==> config.mk <==
export PLATFORM = ihp-sg13g2
export DESIGN_NAME = esp_uart_bridge_flat
export DESIGN_NICKNAME = d
export VERILOG_FILES = /design/src/rtl/esp_uart_bridge_pkg.sv /design/src/rtl/esp_uart_bridge_if.sv /design/src/rtl/esp_uart_bridge.sv /design/src/flat_wrapper.sv
export SDC_FILE = /design/constraint.sdc
export NUM_CORES = 1
export LEC_CHECK = 0
export BUFFER_PORTS_ARGS = -buffer_cell sg13g2_buf_2
export CORE_UTILIZATION = 30
export DETAILED_ROUTE_END_ITERATION = 16
export GPL_TIMING_DRIVEN = 1
export SLEW_MARGIN = 5
export SYNTH_ARGS = -nofsm -noshare
export SYNTH_HDL_FRONTEND = slang
export SYNTH_SLANG_ARGS = --single-unit
==> constraint.sdc <==
create_clock -name clk -period 2.85 [get_ports clk]
set_input_delay 0.1425 -clock clk [delete_from_list [all_inputs] [get_ports clk]]
set_output_delay 0.1425 -clock clk [all_outputs]
set_load 0.02 [all_outputs]
==> src/rtl/esp_uart_bridge_pkg.sv <==
// rtl/esp_uart_bridge_pkg.sv - register map constants shared by the ESP UART bridge
package esp_uart_bridge_pkg;

    // Word offsets inside the 4-word window
    localparam logic [1:0] REG_STATUS = 2'd0;
    localparam logic [1:0] REG_DATA   = 2'd1;
    localparam logic [1:0] REG_CTRL   = 2'd2;

    // STATUS bit positions
    localparam int ST_RX_AVAIL = 0;
    localparam int ST_TX_FULL  = 1;
    localparam int ST_OVF      = 2;
    localparam int ST_FE       = 3;
    localparam int ST_TX_DROP  = 4;
    localparam int ST_IRQ      = 5;

    // CTRL bit positions
    localparam int CTRL_RX_IE  = 0;
    localparam int CTRL_ERR_IE = 1;

    // DATA read: set when the RX FIFO had nothing to give
    localparam int DATA_EMPTY_BIT = 31;

    // The ninth TX bit only travels when byte lane 1 is enabled
    function automatic logic [8:0] tx_byte(input logic [31:0] wrdata, input logic [3:0] bytesel);
        return {bytesel[1] & wrdata[8], wrdata[7:0]};
    endfunction

endpackage

==> src/rtl/esp_uart_bridge_if.sv <==
// rtl/esp_uart_bridge_if.sv - CPU bus slave port of the ESP UART bridge
interface esp_uart_bridge_if;
    logic [1:0]  bus_addr;
    logic [31:0] bus_wrdata;
    logic [3:0]  bus_bytesel;
    logic        bus_wren;
    logic        bus_strobe;
    logic        bus_wait;
    logic [31:0] bus_rddata;

    modport master (
        output bus_addr, bus_wrdata, bus_bytesel, bus_wren, bus_strobe,
        input  bus_wait, bus_rddata
    );

    modport slave (
        input  bus_addr, bus_wrdata, bus_bytesel, bus_wren, bus_strobe,
        output bus_wait, bus_rddata
    );
endinterface

==> src/rtl/esp_uart_bridge.sv <==
// rtl/esp_uart_bridge.sv - CPU register window onto the ESP UART TX/RX FIFOs
module esp_uart_bridge
    import esp_uart_bridge_pkg::*;
#(
    parameter int TX_TIMEOUT = 1023
) (
    input  logic               clk,
    input  logic               reset,
    esp_uart_bridge_if.slave   bus,
    output logic [8:0]         txfifo_data,
    output logic               txfifo_wr,
    input  logic               txfifo_full,
    input  logic [8:0]         rxfifo_data,
    output logic               rxfifo_rd,
    input  logic               rxfifo_empty,
    input  logic               rxfifo_overflow,
    input  logic               rx_framing_error,
    output logic               irq
);

    typedef enum logic [1:0] {IDLE, RD_ACK, TX_STALL} state_t;

    // Counter only has to reach TX_TIMEOUT-1; TX_TIMEOUT=0 disables the timeout
    localparam int CNT_W = (TX_TIMEOUT < 2) ? 1 : $clog2(TX_TIMEOUT);
    localparam logic [CNT_W-1:0] CNT_LAST = (TX_TIMEOUT == 0) ? '0 : CNT_W'(TX_TIMEOUT - 1);

    state_t           state, state_next;
    logic [31:0]      rddata_q;
    logic [8:0]       tx_latch;
    logic [CNT_W-1:0] cnt;
    logic [1:0]       ctrl;
    logic             ovf, fe, tx_drop;

    logic             wait_c, tx_wr_c, rx_rd_c;
    logic [8:0]       tx_data_c;
    logic             rd_load, latch_load, cnt_clr, drop_set, w1c, ctrl_we;
    logic [31:0]      rd_value;
    logic [31:0]      status_val;

    logic unused_bits;
    assign unused_bits = ^{bus.bus_wrdata[31:9], bus.bus_bytesel[3:2]};

    // Live STATUS word as seen by a read in the current cycle
    always_comb begin
        status_val              = '0;
        status_val[ST_RX_AVAIL] = !rxfifo_empty;
        status_val[ST_TX_FULL]  = txfifo_full;
        status_val[ST_OVF]      = ovf;
        status_val[ST_FE]       = fe;
        status_val[ST_TX_DROP]  = tx_drop;
        status_val[ST_IRQ]      = irq;
    end

    // Access decode and FSM next-state; all bus/FIFO strobes come from here
    always_comb begin
        state_next = state;
        wait_c     = 1'b0;
        tx_wr_c    = 1'b0;
        tx_data_c  = '0;
        rx_rd_c    = 1'b0;
        rd_load    = 1'b0;
        rd_value   = '0;
        latch_load = 1'b0;
        cnt_clr    = 1'b0;
        drop_set   = 1'b0;
        w1c        = 1'b0;
        ctrl_we    = 1'b0;
        case (state)
            IDLE: begin
                if (bus.bus_strobe && !bus.bus_wren) begin
                    wait_c     = 1'b1;
                    rd_load    = 1'b1;
                    state_next = RD_ACK;
                    case (bus.bus_addr)
                        REG_STATUS: rd_value = status_val;
                        REG_DATA: begin
                            if (rxfifo_empty) begin
                                rd_value[DATA_EMPTY_BIT] = 1'b1;
                            end else begin
                                rd_value = {23'b0, rxfifo_data};
                                rx_rd_c  = 1'b1;
                            end
                        end
                        REG_CTRL: rd_value = {30'b0, ctrl};
                        default:  rd_value = '0;
                    endcase
                end else if (bus.bus_strobe) begin
                    case (bus.bus_addr)
                        REG_STATUS: w1c     = bus.bus_bytesel[0];
                        REG_CTRL:   ctrl_we = bus.bus_bytesel[0];
                        REG_DATA: begin
                            if (bus.bus_bytesel[0] && !txfifo_full) begin
                                tx_wr_c   = 1'b1;
                                tx_data_c = tx_byte(bus.bus_wrdata, bus.bus_bytesel);
                            end else if (bus.bus_bytesel[0]) begin
                                wait_c     = 1'b1;
                                latch_load = 1'b1;
                                cnt_clr    = 1'b1;
                                state_next = TX_STALL;
                            end
                        end
                        default: ;
                    endcase
                end
            end
            RD_ACK: begin
                state_next = IDLE;
            end
            TX_STALL: begin
                if (!bus.bus_strobe) begin
                    state_next = IDLE;
                end else if (!txfifo_full) begin
                    tx_wr_c    = 1'b1;
                    tx_data_c  = tx_latch;
                    state_next = IDLE;
                end else if ((TX_TIMEOUT != 0) && (cnt == CNT_LAST)) begin
                    drop_set   = 1'b1;
                    state_next = IDLE;
                end else begin
                    wait_c = 1'b1;
                end
            end
            default: state_next = IDLE;
        endcase
    end

    // Combinational strobes are forced low while reset is held
    assign bus.bus_wait   = wait_c & ~reset;
    assign bus.bus_rddata = rddata_q;
    assign txfifo_wr      = tx_wr_c & ~reset;
    assign txfifo_data    = reset ? 9'h000 : tx_data_c;
    assign rxfifo_rd      = rx_rd_c & ~reset;

    // FSM state, read-data holding register, stalled byte and timeout counter
    always_ff @(posedge clk or posedge reset) begin
        if (reset) begin
            state    <= IDLE;
            rddata_q <= '0;
            tx_latch <= '0;
            cnt      <= '0;
        end else begin
            state <= state_next;
            if (rd_load) begin
                rddata_q <= rd_value;
            end
            if (latch_load) begin
                tx_latch <= tx_byte(bus.bus_wrdata, bus.bus_bytesel);
            end
            if (cnt_clr) begin
                cnt <= '0;
            end else if (state == TX_STALL) begin
                cnt <= cnt + 1'b1;
            end
        end
    end

    // CTRL register and sticky error flags; a new event beats a same-cycle W1C
    always_ff @(posedge clk or posedge reset) begin
        if (reset) begin
            ctrl    <= '0;
            ovf     <= 1'b0;
            fe      <= 1'b0;
            tx_drop <= 1'b0;
        end else begin
            if (ctrl_we) begin
                ctrl <= bus.bus_wrdata[1:0];
            end
            ovf     <= rxfifo_overflow  | (ovf     & ~(w1c & bus.bus_wrdata[ST_OVF]));
            fe      <= rx_framing_error | (fe      & ~(w1c & bus.bus_wrdata[ST_FE]));
            tx_drop <= drop_set         | (tx_drop & ~(w1c & bus.bus_wrdata[ST_TX_DROP]));
        end
    end

    // Registered level interrupt, one cycle behind its causes
    always_ff @(posedge clk or posedge reset) begin
        if (reset) begin
            irq <= 1'b0;
        end else begin
            irq <= (ctrl[CTRL_RX_IE] & ~rxfifo_empty) |
                   (ctrl[CTRL_ERR_IE] & (ovf | fe | tx_drop));
        end
    end

endmodule

==> src/flat_wrapper.sv <==
// flat-port wrapper written by rule: the top's interface ports become plain ports
module esp_uart_bridge_flat import esp_uart_bridge_pkg::*;
#(
    parameter int TX_TIMEOUT = 1023
)
  (clk, reset, txfifo_data, txfifo_wr, txfifo_full, rxfifo_data, rxfifo_rd, rxfifo_empty, rxfifo_overflow, rx_framing_error, irq, bus_bus_addr, bus_bus_wrdata, bus_bus_bytesel, bus_bus_wren, bus_bus_strobe, bus_bus_wait, bus_bus_rddata);
  esp_uart_bridge_if bus_i ();
  input  logic clk;
  input  logic reset;
  output logic [8:0] txfifo_data;
  output logic txfifo_wr;
  input  logic txfifo_full;
  input  logic [8:0] rxfifo_data;
  output logic rxfifo_rd;
  input  logic rxfifo_empty;
  input  logic rxfifo_overflow;
  input  logic rx_framing_error;
  output logic irq;
  input wire logic [$bits(bus_i.bus_addr)-1:0] bus_bus_addr;
  input wire logic [$bits(bus_i.bus_wrdata)-1:0] bus_bus_wrdata;
  input wire logic [$bits(bus_i.bus_bytesel)-1:0] bus_bus_bytesel;
  input wire logic [$bits(bus_i.bus_wren)-1:0] bus_bus_wren;
  input wire logic [$bits(bus_i.bus_strobe)-1:0] bus_bus_strobe;
  output wire logic [$bits(bus_i.bus_wait)-1:0] bus_bus_wait;
  output wire logic [$bits(bus_i.bus_rddata)-1:0] bus_bus_rddata;
  assign bus_i.bus_addr = bus_bus_addr;
  assign bus_i.bus_wrdata = bus_bus_wrdata;
  assign bus_i.bus_bytesel = bus_bus_bytesel;
  assign bus_i.bus_wren = bus_bus_wren;
  assign bus_i.bus_strobe = bus_bus_strobe;
  assign bus_bus_wait = bus_i.bus_wait;
  assign bus_bus_rddata = bus_i.bus_rddata;
  esp_uart_bridge #(.TX_TIMEOUT(TX_TIMEOUT)) u_core (.clk(clk), .reset(reset), .bus(bus_i), .txfifo_data(txfifo_data), .txfifo_wr(txfifo_wr), .txfifo_full(txfifo_full), .rxfifo_data(rxfifo_data), .rxfifo_rd(rxfifo_rd), .rxfifo_empty(rxfifo_empty), .rxfifo_overflow(rxfifo_overflow), .rx_framing_error(rx_framing_error), .irq(irq));
endmodule
; ---- Yosys cells after proc, flatten, opt, wreduce, memory -nomap -nowiden
; Index checks and enable logic that the tools add are counted.
[totals]
ff_bits = 59
input_bits = 55
out_inout_bits = 45
wordCells = 111
[classes]
addsub = 1
eq_ne = 9
mux = 60
n_bitwise = 23
reduce_logical = 9
[ops]
columns = cell, count
row1 = $pmux W32 S3, 1
row2 = $mux W9, 8
row3 = $mux W32, 2
row4 = $mux W1, 35
row5 = $mux W10, 2
row6 = $pmux W9 S2, 1
row7 = $mux W2, 8
row8 = $and A1 B1 Y1, 12
row9 = $ne A3 B2 Y1 const B, 4
row10 = $add A10 B1 Y10 const B, 1
row11 = $eq A10 B10 Y1 const B, 1
row12 = $or A1 B1 Y1, 6
row13 = $not A1 Y1, 5
row14 = $reduce_and A5 Y1, 1
row15 = $eq A2 B2 Y1 const B, 2
row16 = $logic_not A2 Y1, 2
row17 = $ne A4 B3 Y1 const B, 1
row18 = $pmux W1 S2, 2
row19 = $pmux W2 S2, 1
row20 = $logic_not A1 Y1, 3
row21 = $eq A2 B1 Y1 const B, 1
row22 = $logic_and A1 B1 Y1, 2
row23 = $reduce_bool A2 Y1, 1

; ---- Logic depth before layout (Yosys ltp)
; Gate-level depths: netlist of the first run.
[depth]
word_depth = 9
mapped_depth = 6
ltp_nobuf = 4

; ---- Least setup slack after synthesis of the first run
; No wires, ideal clock.
[synth_path]
kind = input to output
startpoint = input reset
endpoint = output rxfifo_rd
arrival_ns = 0.997
required_time_ns = 2.707
slack_ns = 1.710
stages = 2
n_path_buf = 0
path_cell_list = inv_1 > and3_1
[synth_via]
elab_chain_cells = 2
[synth_lines]
columns = element, line
row1 = from (decl), flat_wrapper.sv:9  ; input logic reset;
row2 = $not A1 Y1, esp_uart_bridge.sv:132  ; assign rxfifo_rd = rx_rd_c & ~reset;
row3 = $and A1 B1 Y1, esp_uart_bridge.sv:132
row4 = to (decl), flat_wrapper.sv:14  ; output logic rxfifo_rd;
; Every way passes these cells.

; ---- Worst setup path in the final report of the first run
[layout_path]
startpoint = register u_core.state[1]
endpoint = output txfifo_data[3]
[layout_via]
elab_chain_cells = 3
elab_cells_between_ends = 4
classes_between = 1 x eq/ne / 2 x mux / 1 x reduce/logical
[layout_lines]
columns = element, line
row1 = from (decl), esp_uart_bridge.sv:27  ; state_t state, state_next;
row2 = from (signal assigned), esp_uart_bridge.sv:142  ; state <= state_next;
row3 = $eq A2 B2 Y1 / $logic_not A2 Y1 (equally long branches), esp_uart_bridge.sv:68  ; case (state)
row4 = $pmux W9 S2 *, esp_uart_bridge.sv:68
row5 = $mux W9 *, esp_uart_bridge.sv:131  ; assign txfifo_data = reset ? 9'h000 : tx_data_c;
row6 = to (decl), flat_wrapper.sv:10  ; output logic [8:0] txfifo_data;
; Every way passes the cells marked *; elsewhere a longest branch is shown, timed or not.

==> impl_metrics.tcl, run 1 <==
set metrics [dict create \
    status "completed" \
    cts_tree "done" \
    layout.cells.non_filler 288 \
    crit_path_cell_trace "buf_1 > nor4_2 > nand2_2 > o21ai_1 > buf_2" \
    synth_flop_cell "dfrbpq_1" \
    taps 0 \
    routedWlPerCell_um 24.9 \
    ios 100 \
    antenna_found_initial 0 \
    grt_overflow_total 0 \
    critPathBufInv 2 \
    synth.distinct_cells 28 \
    seq_area_frac_synth_pct 51.0 \
    hold_viol_final 0 \
    syn_avg_cell_area_um2 16.2 \
    r2r_cells 5 \
    track_usage_pct 4.73 \
    slew_viol_final 0 \
    dp.cells 276 \
    syn_inst 219 \
    fanout_violations 0 \
    ys_ff_latch 37 \
    dieWidth_um 144 \
    htree_levels 3 \
    start_kind "flop" \
    dr.pass1.iters 4 \
    grt_start_max_net_pins 9 \
    nets 342 \
    hold_buffers 0 \
    port_buffers 52 \
    worstMarginPinSlew_ns 0.329 \
    path_max_fanout 8 \
    clock_latency_ns 0.22 \
    grt_pass1_wl_um 10700 \
    crit_path_top_delay_cell "nor4_2" \
    tns_ns 0 \
    yosysWarningCount 1 \
    die_y_um 144 \
    cp_slowest_stage_delay_ns 0.30 \
    yosysTopAreaCell "dfrbpq_1" \
    critical_path_depth 5 \
    worstPathRequired_ns 2.71 \
    row_count 28 \
    ff2ff_setup_slack_ns 1.55 \
    rr_endpoint "u_core.cnt[6]" \
    fin_crit_sh_pct 53.4 \
    synth_commonest_cells "37 x dfrbpq_1, 23 x buf_1, 22 x nor2_1, 20 x nand2_1, 18 x inv_1" \
    slew_headroom_pct 86.9 \
    totalWireLength_um 7160 \
    drive_above_1_share_pct 23.6 \
    synth_top_area_share_pct 51.0 \
    grt_pass1_vias 1669 \
    clkSinkCount 37 \
    worst_setup_path_end_kind "output pin" \
    drtAntennaViolNets 0 \
    nFillCells 754 \
    gp_congestion 0.497 \
    post_cts_resized 0 \
    fmax_mhz 657 \
    crit_family "simple AND/OR/NAND/NOR gates" \
    dp_hpwl_um 5730 \
    drv_cap 0 \
    critical_path_class "flop to output pin" \
    dr_total_vias 1558 \
    power_density_mw_per_mm2 315 \
    syn_to_final_growth_pct 17.8 \
    hold_class "primary input to flop" \
    cts_setup_buffers 0 \
    floorplan.core_area_mm2 0.0115 \
    syn_area_mm2 0.00355 \
    cp-startpoint "u_core.state[1]" \
    cts_buffers 9 \
    setup_viol 0 \
    drc_errors 0 \
    critPathCapture "txfifo_data[3]" \
    initial_core_util_pct 31.0 \
    dieArea_mm2 0.0207 \
    clk_pin_slew_worst_paths_ns 0.04 \
    n_antenna_cell 0 \
    regToRegStartpoint "u_core.state[1]" \
    arrival_ns 1.38 \
    leakagePower_nw 472 \
    via_per_inst 5.41 \
    finClkSkew_ns 0.00445 \
    synth_area_leaders "dfrbpq_1 51%, mux2_1 6.6%, buf_1 4.7%, nor2_1 4.5%, nand2_1 4.1%" \
    drtIter0Drc 74 \
    clock-root-buffer "buf_4" \
    synth.most_common_cell "dfrbpq_1" \
    peakVddDrop_v 0.00258 \
    rsz0062_at_grt "false" \
    clockBufferDepth 2 \
    fin_crit_ns 1.52 \
]
## how the worst min path moves through the flow
stage / start / end / depth (start not counted)
2_1_floorplan: rxfifo_empty / u_core.irq / 1
3_3_place_gp: u_core.bus.bus_rddata[7] / u_core.bus.bus_rddata[7] / 2
3_5_place_dp: u_core.bus.bus_rddata[6] / u_core.bus.bus_rddata[6] / 2
4_1_cts: rxfifo_overflow / u_core.ovf / 2
5_1_grt: rxfifo_overflow / u_core.ovf / 2
6_report: rxfifo_overflow / u_core.ovf / 2
## worst register-to-register path, stage by stage (launching register included)
cell      delay, ns
dfrbpq_1       0.22
buf_1          0.13
nor4_2         0.30
and2_1         0.27
buf_1          0.20
nor2_1         0.07
## flip-flops by register name, indices dropped and copies added, names as in the netlist
register and cells:
u_core.tx_latch 9, u_core.cnt 10, u_core.ovf 1, u_core.tx_drop 1, u_core.ctrl 2, u_core.bus.bus_rddata 10, u_core.fe 1, u_core.irq 1
u_core.state 2
## report_power, final
part / internal [mW] / switching [mW] / total [mW]
clock network: 0.119 / 0.124 / 0.243
logic: 0.0845 / 0.102 / 0.186
registers: 0.843 / 0.0455 / 0.888
total: 1.05 / 0.271 / 1.32
## cells by family (layout without fill, tap and decap cells)
family / count (synthesis) / after routing / share of synthesized area (%)
DFF: 37 / 37 / 51.0
xor gates and xnor gates: 10 / 10 / 4.08
muxes: 13 / 13 / 6.64
other: 1 / 22 / 0.204
buffers and inverters: 45 / 93 / 8.88
AOI/OAI and AO/OA: 30 / 30 / 8.16
and+or+nand+nor: 83 / 83 / 21.0
## layout by cell type, fill, tap and decap left out
| master | count |
|---|---|
| buf_2 | 52 |
| o21ai_1 | 16 |
| and2_1 | 3 |
| nand2_2 | 2 |
| a21o_1 | 3 |
| nor2b_1 | 3 |
| inv_1 | 21 |
| nor4_1 | 5 |
| and3_1 | 1 |
| buf_1 | 11 |
| nand3b_1 | 3 |
| nand2b_1 | 5 |
| nand2b_2 | 2 |
| nor3_2 | 2 |
| tielo | 22 |
| nor2_1 | 22 |
| buf_4 | 9 |
| mux2_1 | 13 |
| dfrbpq_1 | 37 |
| nand2_1 | 20 |
| nor4_2 | 1 |
| or2_1 | 1 |
| xnor2_1 | 10 |
| or4_1 | 1 |
| a21oi_1 | 7 |
| a22oi_1 | 4 |
| nand3_1 | 8 |
| nor3_1 | 4 |
## layer usage
layer   global-route usage, %  up-vias  routed length [µm]
Metal1                      -      847                   -
Metal2                   11.6      695                3880
Metal3                   7.76       16                3240
Metal4                      0        0                  46
Metal5                      0        -                   0
## per-stage QoR
step | cell area [µm²] | power (mW) | hold slack (ns) | util [%] | worst slack [ns]
2_1_floorplan | 3710 | 1.02 | 0.224 | - | 1.71
3_3_place_gp | 4040 | 1.08 | 0.289 | 35.2 | 1.50
3_5_place_dp | 4040 | 1.08 | 0.290 | 35.2 | 1.51
4_1_cts | 4190 | 1.32 | 0.0656 | 36.5 | 1.31
5_1_grt | 4190 | 1.38 | 0.0505 | 36.5 | 1.17
6_report | 4190 | 1.32 | 0.0730 | 36.5 | 1.33
## final cells by class
cell class,count,area [µm²],area share (%)
clock buffers,9,131,3.12
clock inverters,3,16.3,0.390
inverters,18,98.0,2.34
multi-input cells,136,1420,33.9
flip-flops and latches,37,1810,43.3
tie cells,22,160,3.81
repair buffers,63,552,13.2
Note: power is estimated with default switching activity, not from simulation.
==> run 2: changes to the inputs <==
- clock period: 2.85 -> 1.4 ns (I/O delays scaled with it)
==> impl_metrics.tcl, run 2 (synthesis gave the netlist of run 1 again) <==
set metrics [dict create \
    hold_class "primary input to flop" \
    clock_latency_ns 0.23 \
    cts_tree "done" \
    drv_cap 0 \
    cell_internal_pwr_mw 2.14 \
    fin_total_pwr_mw 2.68 \
    fin_crit_ns 1.27 \
    cp_slowest_stage_delay_ns 0.23 \
    worstMarginPinSlew_ns 0.320 \
    slew_headroom_pct 87.2 \
    gp_congestion 0.497 \
    syn_to_final_growth_pct 21.7 \
    wirelength_metal2_um 3940 \
    floorplan.core_area_mm2 0.0115 \
    drtIter0Drc 88 \
    rsz0062_at_grt "false" \
    hold-path-cell-count 3 \
    crit_path_cell_trace "buf_1 > nor3_2 > buf_2 > and3_1 > buf_2" \
    die_y_um 144 \
    mostFrequentLayoutCell "buf_2" \
    cts_buffers 9 \
    totalWireLength_um 7070 \
    drive_above_1_share_pct 24.1 \
    clk_pin_slew_worst_paths_ns 0.04 \
    ff2ff_setup_slack_ns 0.20 \
    worst_setup_path_end_kind "output pin" \
    finClkSkew_ns 0.00503 \
    pwr-share-seq_pct 67.4 \
    layout_common_cells "54 x buf_2, 36 x dfrbpq_1, 22 x nor2_1, 22 x tielo, 21 x inv_1" \
    pwr-share-comb_pct 14.7 \
    via_per_inst 5.15 \
    row_count 28 \
    grt_start_max_net_pins 9 \
    clockBufferDepth 2 \
    clock-root-buffer "buf_4" \
    dr.pass1.iters 4 \
    fin_crit_sh_pct 91.0 \
    crit_path_top_delay_cell "dfrbpq_1" \
    tns_ns 0 \
    dp_hpwl_um 5710 \
    routedWlPerCell_um 23.6 \
    dieArea_mm2 0.0207 \
    taps 0 \
    r2r_cells 6 \
    power_density_mw_per_mm2 620 \
    initial_core_util_pct 31.0 \
    path_max_fanout 8 \
    hold_viol_final 0 \
    ios 100 \
    clock_power_share_pct 17.9 \
    track_usage_pct 4.73 \
    wl_metal3_um 3080 \
    regToRegStartpoint "u_core.state[0]" \
    drc_errors 0 \
    grt_pass1_vias 1687 \
    swShare_pct 20.2 \
    worstPathRequired_ns 1.33 \
    fmax_mhz 785 \
    min_from "rxfifo_data[8]" \
    power_switching_mw 0.542 \
    fanout_violations 0 \
    nets 353 \
    critPathMostFrequentCell "buf_2" \
    leakagePower_nw 460 \
    port_buffers 52 \
    start_kind "flop" \
    critical_path_class "flop to output pin" \
    clkSinkCount 37 \
    min_to "u_core.bus.bus_rddata[8]" \
    arrival_ns 1.20 \
    rr_endpoint "u_core.cnt[7]" \
    n_antenna_cell 0 \
    peakVddDrop_v 0.00414 \
    status "completed" \
    utilization_pct 37.7 \
    antenna_found_initial 0 \
    wl_metal4_um 49 \
    htree_levels 3 \
    slew_viol_final 0 \
    grt_overflow_total 0 \
    setup_viol 0 \
    dieWidth_um 144 \
    dr_total_vias 1540 \
    drtAntennaViolNets 0 \
    grt_pass1_wl_um 10700 \
]
## run 2: critical path, delay by kind of cell (launching register included)
family / cells / cell delay [ns]
buf+inv: 3 / 0.41
flops: 1 / 0.23
simple gates: 2 / 0.34
## run 2: routing by layer
layer	vias to the layer above	track usage, %	share of wire, %
Metal5	-	0	0
Metal1	869	-	-
Metal3	10	7.67	44
Metal4	0	0	0.69
Metal2	661	11.7	56
## run 2: area by class of cell
cell class,count,area [µm²]
clock buffer,9,131
clock inverter,3,16.3
fill,761,7160
inverter,18,98.0
multi-input combinational,136,1420
sequential,37,1810
tie,22,160
timing repair buffer,74,688
## run 2: what timing repair did
| item | in CTS | in global routing |
|---|---|---|
| gates resized for setup | 0 | 2 |
| setup buffers | 1 | 3 |
| pin swaps | 2 | 3 |
| hold endpoints to repair | 2 | 3 |
| endpoints found under the setup margin | 8 | 10 |
| hold buffers | 2 | 3 |
## run 2: worst max-delay path by stage
| stage | startpoint | to | slack (ns) | depth (start not counted) |
|---|---|---|---|---|
| 2_1_floorplan | u_core.state[0] | u_core.tx_latch[8] | 0.36 | 5 |
| 4_1_cts | u_core.state[0] | txfifo_data[3] | 0.02 | 6 |
| 3_5_place_dp | u_core.state[0] | txfifo_data[3] | 0.15 | 5 |
| 5_1_grt | u_core.cnt[2] | bus_bus_wait | 0.003 | 5 |
| 3_3_place_gp | u_core.state[0] | txfifo_data[3] | 0.18 | 5 |
| 6_report | u_core.state[1] | rxfifo_rd | 0.13 | 5 |
## run 2: stage by stage
| stage | area [µm²] | std cells | hold WS [ns] | setup slack (ns) |
|---|---|---|---|---|
| after CTS | 4250 | 293 | 0.00214 | 0.0189 |
| after global placement | 4060 | 278 | 0.238 | 0.182 |
| final | 4330 | 299 | 0.0185 | 0.126 |
| after detailed placement | 4060 | 278 | 0.242 | 0.150 |
| after global routing | 4330 | 299 | 0.00358 | 0.00276 |
| after floorplan | 3710 | 240 | 0.151 | 0.361 |
## run 2: power by group through the flow
stage	Combinational, mW	Clock (mW)	Sequential, mW
finish	0.393	0.481	1.81
global route	0.441	0.546	1.83
CTS	0.391	0.494	1.81
detailed placement	0.384	0	1.82
global placement	0.372	0	1.82
floorplan	0.247	0	1.83
==> run 3: changes to the inputs <==
--- a/constraint.sdc
+++ b/constraint.sdc
@@ -3,2 +3,2 @@
 set_output_delay 0.07 -clock clk [all_outputs]
-set_load 0.02 [all_outputs]
+set_load 0.01 [all_outputs]
==> impl_metrics.tcl, run 3 (synthesis gave the netlist of run 1 again) <==
set metrics [dict create \
    peakVddDrop_v 0.00708 \
    worstPathRequired_ns 1.33 \
    wl_metal4_um 53 \
    setup_viol 0 \
    wl_metal3_um 3150 \
    port_buffers 52 \
    placed_area_mm2 0.00405 \
    taps 0 \
    path_max_fanout 7 \
    critical_path_class "flop to output pin" \
    nets 357 \
    ios 100 \
    arrival_ns 1.23 \
    drv_cap 0 \
    min_from "bus_bus_wrdata[0]" \
    fin_crit_ns 1.30 \
    die_y_um 144 \
    routedWlPerCell_um 23.2 \
    pwr-share-seq_pct 68.1 \
    floorplan.core_area_mm2 0.0115 \
    leakagePower_nw 458 \
    layout_common_cells "55 x buf_2, 35 x dfrbpq_1, 22 x nor2_1, 22 x tielo, 21 x inv_1" \
    totalWireLength_um 7030 \
    hold-path-cell-count 3 \
    clock-root-buffer "buf_4" \
    cell_internal_pwr_mw 2.14 \
    drtAntennaViolNets 0 \
    clkSinkCount 37 \
    dr_total_vias 1588 \
    ff2ff_setup_slack_ns 0.18 \
    r2r_cells 6 \
    clock_latency_ns 0.23 \
    clk_pin_slew_worst_paths_ns 0.04 \
    worst_setup_path_end_kind "output pin" \
    hold_viol_final 0 \
    cts_tree "done" \
    status "completed" \
    n_antenna_cell 0 \
    htree_levels 3 \
    grt_pass1_vias 1646 \
    row_count 28 \
    syn_to_final_growth_pct 23.1 \
    antenna_found_initial 0 \
    power_switching_mw 0.514 \
    fin_crit_sh_pct 93.1 \
    power_density_mw_per_mm2 607 \
    cts_buffers 9 \
    drive_above_1_share_pct 25.1 \
    pwr-share-comb_pct 13.6 \
    wirelength_metal2_um 3820 \
    mostFrequentLayoutCell "buf_2" \
    regToRegStartpoint "u_core.state[0]" \
    via_per_inst 5.24 \
    initial_core_util_pct 31.0 \
    fin_total_pwr_mw 2.66 \
    dieWidth_um 144 \
    swShare_pct 19.3 \
    min_to "u_core.ctrl[0]" \
    dr.pass1.iters 4 \
    rr_endpoint "u_core.cnt[5]" \
    drc_errors 0 \
    grt_pass1_wl_um 10300 \
    grt_overflow_total 0 \
    slew_viol_final 0 \
    start_kind "flop" \
    clockBufferDepth 2 \
    finClkSkew_ns 0.00227 \
    final_area_mm2 0.00438 \
    fmax_mhz 767 \
    fanout_violations 0 \
    worstMarginPinSlew_ns 0.317 \
    hold_class "primary input to flop" \
    clock_power_share_pct 18.3 \
    track_usage_pct 4.61 \
    dp_hpwl_um 5600 \
    drtIter0Drc 86 \
    slew_headroom_pct 87.3 \
    dieArea_mm2 0.0207 \
    gp_congestion 0.497 \
    grt_start_max_net_pins 9 \
]
run 3: power groups by stage:
stage	logic (mW)	registers, mW	clock network, mW
6_report	0.361	1.81	0.487
5_1_grt	0.410	1.83	0.545
4_1_cts	0.361	1.81	0.507
3_5_place_dp	0.351	1.82	0
3_3_place_gp	0.342	1.82	0
2_1_floorplan	0.235	1.81	0
run 3: final cells by class:
| class | instances | area [µm²] |
|---|---|---|
| clock buffers | 9 | 131 |
| clock inverters | 3 | 16.3 |
| fillers | 772 | 7110 |
| inverters | 18 | 98.0 |
| multi-input cells | 136 | 1420 |
| flip-flops and latches | 37 | 1820 |
| tie cells | 22 | 160 |
| repair buffers | 78 | 735 |
run 3: what timing repair did:
item / CTS / global route
endpoints found under the setup margin: 8 / 10
hold endpoints to repair: 5 / 1
pin swaps: 2 / 5
setup buffers: 0 / 8
hold buffers: 5 / 1
resized for setup: 1 / 6
run 3: how the worst max path moves through the flow:
stage	slack (ns)	to	start	cells after the start
2_1_floorplan	0.36	u_core.tx_latch[8]	u_core.state[0]	5
3_3_place_gp	0.14	u_core.cnt[5]	u_core.state[0]	5
3_5_place_dp	0.13	u_core.cnt[5]	u_core.state[0]	5
4_1_cts	0.02	txfifo_data[3]	u_core.state[0]	5
5_1_grt	-0.009	txfifo_data[0]	u_core.state[1]	7
6_report	0.1	txfifo_data[4]	u_core.state[1]	7
run 3: routing by layer:
| metal | GRT usage (%) | vias up | part of all wire, % |
|---|---|---|---|
| Metal4 | 0 | 0 | 0.75 |
| Metal1 | - | 875 | - |
| Metal2 | 11.7 | 694 | 54 |
| Metal5 | 0 | - | 0 |
| Metal3 | 7.27 | 19 | 45 |
run 3: worst max-delay path: stages, from the launching register on:
cell and delay [ns]:
dfrbpq_2 0.22, buf_2 0.10, nand3b_1 0.14, nor3_2 0.18
buf_4 0.16, nand2_1 0.06, o21ai_1 0.04, buf_2 0.10
run 3: through the flow:
step                      setup TNS [ns]  util, %  hold slack, ns  setup WS (ns)  std cells
after detailed placement               0     35.3           0.240          0.128        277
after global placement                 0     35.3           0.236          0.137        277
final                                  0     38.1          0.0210         0.0964        303
after CTS                              0     37.3         0.00385         0.0167        294
after floorplan                        0        -           0.151          0.361        240
after global routing             -0.0306     38.1          0.0246       -0.00899        303
